[src/rtl/delta_sigma_decim.sv]
// rtl/delta_sigma_decim.sv - Sinc3 CIC decimator turning a 1-bit delta-sigma stream into unsigned samples
module delta_sigma_decim #(
    parameter int NB_BIT     = 32,
    parameter int DECIM_LOG2 = 8
) (
    input  logic              clk_i,
    input  logic              rst_n_i,
    input  logic              trig_i,
    input  logic              bit_i,
    output logic [NB_BIT-1:0] data_o,
    output logic              data_en_o
);

    localparam int ACC_W = 3 * DECIM_LOG2 + 1;
    localparam int OUT_W = 3 * DECIM_LOG2;
    localparam int PAD_W = NB_BIT - OUT_W;

    // Full-scale comb result R^3; the only value that does not fit in OUT_W bits
    localparam logic [ACC_W-1:0] FULL_SCALE = {1'b1, {OUT_W{1'b0}}};

    typedef enum logic [1:0] {
        WARM0 = 2'd0,
        WARM1 = 2'd1,
        RUN   = 2'd2
    } warm_state_t;

    warm_state_t state_q;
    warm_state_t state_d;
    logic        run;

    logic [ACC_W-1:0]      i1, i2, i3;
    logic [ACC_W-1:0]      i1_nxt, i2_nxt, i3_nxt;
    logic [ACC_W-1:0]      d1, d2, d3;
    logic [ACC_W-1:0]      c1, c2, c3;
    logic [ACC_W-1:0]      raw;
    logic [OUT_W-1:0]      out_val;
    logic [DECIM_LOG2-1:0] cnt;
    logic                  dec_stb;
    logic                  raw_vld;
    logic                  raw_emit;

    // Integrator cascade: each stage adds the value just produced by the previous one
    always_comb begin
        i1_nxt = i1 + ACC_W'(bit_i);
        i2_nxt = i2 + i1_nxt;
        i3_nxt = i3 + i2_nxt;
    end

    // Comb cascade and full-scale clamp; wrap-around keeps the result exact modulo 2^ACC_W
    always_comb begin
        c1 = i3 - d1;
        c2 = c1 - d2;
        c3 = c2 - d3;
        if (raw == FULL_SCALE) begin
            out_val = {OUT_W{1'b1}};
        end else begin
            out_val = raw[OUT_W-1:0];
        end
    end

    // Integrators and decimation counter advance only on bit strobes
    always_ff @(posedge clk_i or negedge rst_n_i) begin
        if (!rst_n_i) begin
            i1      <= '0;
            i2      <= '0;
            i3      <= '0;
            cnt     <= '0;
            dec_stb <= 1'b0;
        end else begin
            dec_stb <= trig_i && (cnt == '1);
            if (trig_i) begin
                i1  <= i1_nxt;
                i2  <= i2_nxt;
                i3  <= i3_nxt;
                cnt <= cnt + 1'b1;
            end
        end
    end

    // Comb delays and raw result update once per decimation boundary
    always_ff @(posedge clk_i or negedge rst_n_i) begin
        if (!rst_n_i) begin
            d1       <= '0;
            d2       <= '0;
            d3       <= '0;
            raw      <= '0;
            raw_vld  <= 1'b0;
            raw_emit <= 1'b0;
        end else begin
            raw_vld  <= dec_stb;
            raw_emit <= dec_stb && run;
            if (dec_stb) begin
                d1  <= i3;
                d2  <= c1;
                d3  <= c2;
                raw <= c3;
            end
        end
    end

    // Output register: sample is always refreshed, the pulse only once warmed up
    always_ff @(posedge clk_i or negedge rst_n_i) begin
        if (!rst_n_i) begin
            data_o    <= '0;
            data_en_o <= 1'b0;
        end else begin
            data_en_o <= raw_emit;
            if (raw_vld) begin
                data_o <= NB_BIT'(out_val) << PAD_W;
            end
        end
    end

    // Warm-up state register
    always_ff @(posedge clk_i or negedge rst_n_i) begin
        if (!rst_n_i) begin
            state_q <= WARM0;
        end else begin
            state_q <= state_d;
        end
    end

    // Warm-up next state: one step per comb update until the filter history is full
    always_comb begin
        state_d = state_q;
        if (dec_stb) begin
            case (state_q)
                WARM0:   state_d = WARM1;
                WARM1:   state_d = RUN;
                default: state_d = RUN;
            endcase
        end
    end

    // Warm-up output: the comb result is trusted only from the third boundary on
    always_comb begin
        run = (state_q == RUN);
    end

endmodule

[config.mk]
export PLATFORM = asap7
export DESIGN_NAME = delta_sigma_decim
export DESIGN_NICKNAME = d
export VERILOG_FILES = /design/src/rtl/delta_sigma_decim.sv
export SDC_FILE = /design/constraint.sdc
export NUM_CORES = 1
export LEC_CHECK = 0
export BUFFER_PORTS_ARGS = -buffer_cell BUFx3_ASAP7_75t_R
export CAP_MARGIN = 5
export CORE_MARGIN = 0.75
export CORE_UTILIZATION = 43
export CORNER = WC
export DETAILED_ROUTE_END_ITERATION = 16
export PLACE_DENSITY = 0.7
export SYNTH_ARGS = -nofsm -noshare
export SYNTH_HDL_FRONTEND = slang
export SYNTH_SLANG_ARGS = --single-unit
[constraint.sdc]
# times in ps, capacitances in fF
create_clock -name clk_i -period 2720 [get_ports clk_i]
set_input_delay 272 -clock clk_i [delete_from_list [all_inputs] [get_ports clk_i]]
set_output_delay 272 -clock clk_i [all_outputs]
set_load 5 [all_outputs]
==> results of run 1 <==
[metrics by stage]
stage,area [µm²],std cells
2_1_floorplan,311,2489
3_3_place_gp,314,2672
3_5_place_dp,314,2672
4_1_cts,320,2698
5_1_grt,320,2698
6_report,320,2698
[flip-flops by register name (all words and copies together), names as in the netlist]
name	cells
d1	25
d2	25
d3	25
i1	25
i2	25
i3	25
raw	25
data_o	24
cnt	8
state_q	2
data_en_o	1
dec_stb	1
raw_emit	1
raw_vld	1
[Yosys cell counts, drive strengths merged (17+ instances only)]
cell,number,area share
DFFASRHQN,213,0.27
NAND2,190,0.055
AND2,184,0.053
AO21,164,0.048
XNOR2,160,0.086
INV,149,0.022
OA21,142,0.048
BUF,100,0.026
AND3,94,0.027
OR3,83,0.024
NOR2,75,0.022
OR2,75,0.022
XOR2,62,0.033
OA211,55,0.021
OAI21,54,0.021
MAJ,51,0.022
AND4,50,0.017
AOI21,50,0.019
OR4,50,0.017
AO221,35,0.017
AOI22,31,0.015
AO31,25,0.019
AO211,20,0.015
NAND3,20,0.011
AO22,17,0.0074
[placed cells by master, fill, tap and decap left out, types with 75 or more instances in the layout]
cell,netlist,layout
OA21x2_ASAP7_75t_R,142,142
AND3x1_ASAP7_75t_R,94,94
AND2x2_ASAP7_75t_R,184,184
DFFASRHQNx1_ASAP7_75t_R,213,213
INVx1_ASAP7_75t_R,148,146
OR3x1_ASAP7_75t_R,83,83
NOR2x1_ASAP7_75t_R,75,75
AO21x1_ASAP7_75t_R,164,164
OR2x2_ASAP7_75t_R,75,75
XNOR2x2_ASAP7_75t_R,150,150
TIEHIx1_ASAP7_75t_R,1,213
NAND2x1_ASAP7_75t_R,189,189
[worst min path at each step]
| stage | from | end | slack, ps |
|---|---|---|---|
| 2_1_floorplan | raw_emit$_DFF_PN0_ | data_en_o$_DFF_PN0_ | 67 |
| 3_3_place_gp | raw_emit$_DFF_PN0_ | data_en_o$_DFF_PN0_ | 68 |
| 3_5_place_dp | raw_emit$_DFF_PN0_ | data_en_o$_DFF_PN0_ | 68 |
| 4_1_cts | raw_emit$_DFF_PN0_ | data_en_o$_DFF_PN0_ | 68 |
| 5_1_grt | raw_emit$_DFF_PN0_ | data_en_o$_DFF_PN0_ | 70 |
| 6_report | raw_emit$_DFF_PN0_ | data_en_o$_DFF_PN0_ | 67 |
[routing by layer]
layer / track usage / wire length (µm)
M3: 0.178 / 2830
M2: 0.200 / 2240
M4: 0.00874 / 310
M7: 0 / 0
M5: 0.00801 / 69
M6: 0 / 0
[layout make-up]
class                      count  share of cell area
clock inverter                 4             0.00123
sequential                   213               0.252
multi-input combinational   1806               0.644
tap                          243              0.0221
inverter                     149              0.0205
timing repair buffer          40              0.0113
clock buffer                  22              0.0185
tie                          221              0.0302
[worst max-delay path, stage by stage]
cell	delay (ps)
BUFx3_ASAP7_75t_R	35
INVx1_ASAP7_75t_R	54
OA21x2_ASAP7_75t_R	49
AO21x1_ASAP7_75t_R	38
FAx1_ASAP7_75t_R	59
FAx1_ASAP7_75t_R	84
INVx1_ASAP7_75t_R	27
OR5x1_ASAP7_75t_R	70
OA211x2_ASAP7_75t_R	63
AND3x1_ASAP7_75t_R	46
OA211x2_ASAP7_75t_R	55
AO221x1_ASAP7_75t_R	52
AO221x2_ASAP7_75t_R	71
AO21x1_ASAP7_75t_R	49
AO21x1_ASAP7_75t_R	57
MAJx2_ASAP7_75t_R	51
MAJx2_ASAP7_75t_R	45
FAx1_ASAP7_75t_R	178
INVx1_ASAP7_75t_R	68
AO221x1_ASAP7_75t_R	60
AO31x2_ASAP7_75t_R	31
AO22x1_ASAP7_75t_R	37
OA211x2_ASAP7_75t_R	54
AO31x2_ASAP7_75t_R	34
XNOR2x1_ASAP7_75t_R	31
NOR2x1_ASAP7_75t_R	21
XNOR2x1_ASAP7_75t_R	36
[kinds of logic (layout without fill, tap and decap cells)]
family | after synthesis | after routing | synth area share
xor+xnor | 222 | 222 | 0.119
fa+ha+maj | 63 | 63 | 0.0303
other cells | 2 | 221 | 0.000290
compound gates | 656 | 656 | 0.268
flops | 213 | 213 | 0.268
simple gates | 865 | 865 | 0.267
buf+inv | 249 | 215 | 0.0474
==> results.cfg, run 1 <==
[timing]
max_clock_freq_ghz = 0.605
worst_pin_slew_ps = 250
finalHoldViolations = 0
grt_setup_unrepaired = no
setup_violations = 0
post-route-period-util = 0.608
maxSlewHeadroom = 0.220
finClkSkew_ps = 10.5
hold_ws_ps = 67.4
setup_tns_ps = 0
timing.final.crit_period_ps = 1654
finalMaxSlewViolations = 0
setup_slack_ps = 1066

[critical_path]
worstPathRequired_ps = 2800
timing.reg2reg.setup_slack_ps = 1159
critical_path.reg2reg.startpoint = i1[0]$_DFFE_PN0P_
endpoint_kind = register
critical_path.endpoint = i3[24]$_DFFE_PN0P_
worst-setup-path-type = in2reg
number_of_cells_on_the_worst_reg_to_reg_path = 25
reg2reg_to = i3[24]$_DFFE_PN0P_
cp_max_fo = 11
worst_ep_arrival_time_ps = 1734
startpoint_type_of_the_worst_setup_path = input port
timing.critical_path.from = bit_i

[synth]
syn_area_per_cell_um2 = 0.133
syn-instance-count = 2270
netlist_area_um2 = 302
synth_top_flop_cell = DFFASRHQNx1_ASAP7_75t_R
synth_cell_type_count = 47
yosysWarnings = 1
synth-seq-cells = 213
asyncSetResetFlopFracSynth = 1.00
synth-seq-area-share = 0.268

[die]
io_pins = 37
initial_utilization = 0.435
num_rows = 97
core_area_um2 = 693
die_h_um = 28.0
die_w_um = 28.0
design.die.area_um2 = 783

[cts]
clock_path_buffers = 3
post_cts_hold_buffer_count = 0
ctsHtreeMaxLevel = 1
tritoncts = done
cts-buffers-inserted = 16
clk-insertion-delay-late_ps = 121
clkTransAtPathRegs_ps = 20
cts.sinks = 213
clk_root_buffer_cell = BUFx8_ASAP7_75t_R
cts_repair_resize_count = 0
cts_post_setup_buffers_inserted = 0

[placement]
rd_place_congestion = 0.567
place.detailed.hpwl_um = 4210
preCtsSetupSlack_ps = 949
numPortBuffers = 28

[finish]
syn2layout_area_growth_pct = 6.26
postLayoutCoreUtil = 0.462
multi_input_combinational_cell_area_um2 = 206
fill_cells = 3451
layout.area.seq_um2 = 80.7
drive_gt1_frac = 0.350
num_antenna_cells = 0
num-nets-final = 2463

[global_routing]
pin_count_of_the_biggest_net_entering_global_routing = 71
first_global_vias = 19000
grt_pass1_wl_um = 8990
grt.total_usage = 0.0821
gr-total-overflow = 0

[hold_path]
hold_path_class = reg2reg
min_delay_path_depth = 1

[routing]
vias = 20800
drt_iter0_drc = 542
postRouteAntennaNets = 0
post-route-drc-count = 0
vias_per_cell = 7.73
drt-wirelength-per-cell_um = 2.02
drt-total-wl_um = 5450
drt-pass1-iter-count = 4

[job]
drv.max_cap_violation_count = 0

[status]
run_status = complete, no violations
Power of run 1 is left out: the tool's default activity adds up to more than one toggle a clock period on the data nets, which glitch-free logic cannot reach.
==> run 2: changes to the inputs <==
--- a/config.mk
+++ b/config.mk
@@ -5,13 +5,14 @@
 export SDC_FILE = /design/constraint.sdc
 export NUM_CORES = 1
 export LEC_CHECK = 0
+export ABC_AREA = 1
 export BUFFER_PORTS_ARGS = -buffer_cell BUFx3_ASAP7_75t_R
 export CAP_MARGIN = 5
 export CORE_MARGIN = 0.75
 export CORE_UTILIZATION = 43
 export CORNER = WC
 export DETAILED_ROUTE_END_ITERATION = 16
-export PLACE_DENSITY = 0.7
+export PLACE_DENSITY = 0.71
 export SYNTH_ARGS = -nofsm -noshare
 export SYNTH_HDL_FRONTEND = slang
 export SYNTH_SLANG_ARGS = --single-unit
==> constraint.sdc (replaced) <==
# times in ps, capacitances in fF
create_clock -name clk_i -period 1730 [get_ports clk_i]
set_input_delay 173 -clock clk_i [delete_from_list [all_inputs] [get_ports clk_i]]
set_output_delay 173 -clock clk_i [all_outputs]
set_load 5 [all_outputs]
==> results.cfg, run 2 <==
[routing]
postRouteAntennaNets = 0
vias_per_cell = 6.54
drt_iter0_drc = 248
post-route-drc-count = 0
drt-pass1-iter-count = 4
drt-total-wl_um = 4690
vias = 18800
drt-wirelength-per-cell_um = 1.63

[synth]
fraction_of_the_mapped_netlist_area_in_compound_gates = 0.250
post_synth_and_or_nand_nor_area_fraction = 0.295
synth-seq-cells = 213
synth_cell_type_count = 38
asyncSetResetFlopFracSynth = 1.00
post_synth_fa_ha_maj_area_fraction = 0.0135
yosys.area.top_type = DFFASRHQNx1_ASAP7_75t_R
synth-seq-area-share = 0.280
largest_family_of_logic_cells_by_synthesized_area = simple AND/OR/NAND/NOR gates
synth.top_cell.area_share = 0.280
synth_top_flop_cell = DFFASRHQNx1_ASAP7_75t_R
syn-instance-count = 2431
post_synth_xor_area_fraction = 0.0806
netlist_area_um2 = 289
yosysWarnings = 1
syn_area_per_cell_um2 = 0.119
yosys-top-cells-count = NOR2x1_ASAP7_75t_R (431), INVx1_ASAP7_75t_R (388), NAND2x1_ASAP7_75t_R (294)
post_synth_main_area_contributors = DFFASRHQNx1_ASAP7_75t_R (28%), NOR2x1_ASAP7_75t_R (13%), NAND2x1_ASAP7_75t_R (8.9%), AOI21x1_ASAP7_75t_R (8.2%), OAI21x1_ASAP7_75t_R (7.9%)
yosys.cell_count.top_type = NOR2x1_ASAP7_75t_R

[finish]
layout.cells.most_common = NOR2x1_ASAP7_75t_R
most-common-layout-cells = NOR2x1_ASAP7_75t_R (431), INVx1_ASAP7_75t_R (386), NAND2x1_ASAP7_75t_R (294)
syn2layout_area_growth_pct = 6.91
fill_cells = 3335
drive_gt1_frac = 0.134
num-nets-final = 2646
final_cells = 2876
num_antenna_cells = 0

[critical_path]
kind_of_cell_adding_the_most_delay_to_the_critical_path = adder cells
worst_ep_arrival_time_ps = 1250
endpoint_kind = register
worstPathRequired_ps = 1809
slowest_stage_cell_on_the_critical_path = FAx1_ASAP7_75t_R
critical_path_buf_inv_count = 4
startpoint_type_of_the_worst_setup_path = register
worst-setup-path-type = reg2reg
critical_path_cell_list = INVx1 -> NOR2x1 -> FAx1 -> INVx1 -> FAx1 -> FAx1 -> FAx1 -> FAx1 -> INVx1 -> AO21x1 -> INVx1 -> OA21x2 -> NOR2x1 -> OAI21x1 -> OAI21x1 -> NAND2x1 -> AOI21x1 -> OAI21x1 -> NOR2x1 -> NAND2x1 -> NAND3x1 -> NAND2x1 -> AOI21x1
timing.critical_path.mode_cell = FAx1_ASAP7_75t_R
maximum_single_stage_delay_on_the_critical_path_ps = 145
cp_max_fo = 5

[die]
die_h_um = 27.4
core_area_um2 = 663
initial_utilization = 0.435
design.die.area_um2 = 751
num_rows = 95
io_pins = 37
die_w_um = 27.4

[cts]
post_cts_hold_buffer_count = 0
cts_post_setup_buffers_inserted = 0
ctsHtreeMaxLevel = 1
cts-buffers-inserted = 15
tritoncts = done
clock_path_buffers = 3
clkTransAtPathRegs_ps = 22
cts.sinks = 213
cts_repair_resize_count = 0
clk_root_buffer_cell = BUFx8_ASAP7_75t_R
clk-insertion-delay-late_ps = 120

[timing]
grt_setup_unrepaired = no
max_clock_freq_ghz = 0.854
setup_tns_ps = 0
finClkSkew_ps = 10.6
timing.final.crit_period_ps = 1171
finalMaxSlewViolations = 0
post-route-period-util = 0.677
maxSlewHeadroom = 0.275
finalHoldViolations = 0
worst_pin_slew_ps = 232
setup_violations = 0

[status]
run_status = complete, no violations

[global_routing]
first_global_vias = 17800
grt.total_usage = 0.0768
pin_count_of_the_biggest_net_entering_global_routing = 81
grt_pass1_wl_um = 8070
gr-total-overflow = 0

[placement]
rd_place_congestion = 0.582
numPortBuffers = 28
place.detailed.hpwl_um = 3830
number_of_placed_instances_taps_included = 2851

[hold_path]
hold_path_class = in2async

[job]
drv.max_cap_violation_count = 0
==> run 2: final timing paths <==
check / slack (ps) / start / cells after the start / end
max reg2reg: 559 / i3[0]$_DFFE_PN0P_ / 23 / raw[24]$_DFFE_PN0P_
min in group clk_i: 67 / raw_emit$_DFF_PN0_ / 1 / data_en_o$_DFF_PN0_
max in group asynchronous: 1340 / rst_n_i / 3 / i1[0]$_DFFE_PN0P_
max: 559 / i3[0]$_DFFE_PN0P_ / 23 / raw[24]$_DFFE_PN0P_
min: 57 / rst_n_i / 1 / data_en_o$_DFF_PN0_
min reg2reg: 67 / raw_emit$_DFF_PN0_ / 1 / data_en_o$_DFF_PN0_
==> run 2: logic make-up after synthesis <==
kind of cell	after synthesis
other	2
flip-flops	213
buffers and inverters	469
XOR/XNOR	145
AO/OA/AOI/OAI	655
AND/OR/NAND/NOR	924
adder cells (fa/ha/maj)	23
==> run 2: metrics by stage <==
stage | area (µm²) | utilization | hold slack [ps] | setup slack [ps]
after detailed placement | 303 | 0.456 | 68.3 | 521
after global placement | 303 | 0.456 | 68.8 | 530
after CTS | 308 | 0.465 | 58.3 | 544
after floorplan | 298 | - | 67.2 | 632
final | 308 | 0.465 | 56.5 | 559
after global routing | 308 | 0.465 | 48.6 | 484
==> run 2: final cells by class <==
type | count | area [µm²] | area share
Timing Repair Buffer | 36 | 3.43 | 0.0111
Tap cell | 238 | 6.94 | 0.0225
Clock buffer | 18 | 4.93 | 0.0160
Multi-Input combinational cell | 1747 | 184 | 0.598
Clock inverter | 7 | 0.846 | 0.00274
Tie cell | 221 | 9.67 | 0.0313
Sequential cell | 213 | 80.7 | 0.262
Inverter | 396 | 17.5 | 0.0568
==> run 2: per-layer routing <==
layer	track usage	vias to the layer above	routed length, µm
M7	0	-	0
M6	0	0	0
M5	0.00842	0	66
M4	0.00978	46	245
M3	0.166	521	2460
M2	0.186	10400	1920
M1	-	7809	-
==> run 2: worst register-to-register path, stage by stage, from the launching register on <==
cell and delay [ps]:
DFFASRHQNx1_ASAP7_75t_R 128, INVx1_ASAP7_75t_R 53, NOR2x1_ASAP7_75t_R 32, FAx1_ASAP7_75t_R 130, INVx1_ASAP7_75t_R 45, FAx1_ASAP7_75t_R 53
FAx1_ASAP7_75t_R 145, FAx1_ASAP7_75t_R 95, FAx1_ASAP7_75t_R 61, INVx1_ASAP7_75t_R 24, AO21x1_ASAP7_75t_R 31, INVx1_ASAP7_75t_R 11
OA21x2_ASAP7_75t_R 40, NOR2x1_ASAP7_75t_R 25, OAI21x1_ASAP7_75t_R 24, OAI21x1_ASAP7_75t_R 29, NAND2x1_ASAP7_75t_R 26, AOI21x1_ASAP7_75t_R 31
OAI21x1_ASAP7_75t_R 33, NOR2x1_ASAP7_75t_R 32, NAND2x1_ASAP7_75t_R 22, NAND3x1_ASAP7_75t_R 26, NAND2x1_ASAP7_75t_R 19, AOI21x1_ASAP7_75t_R 18
Power of run 2 is left out for the same reason.
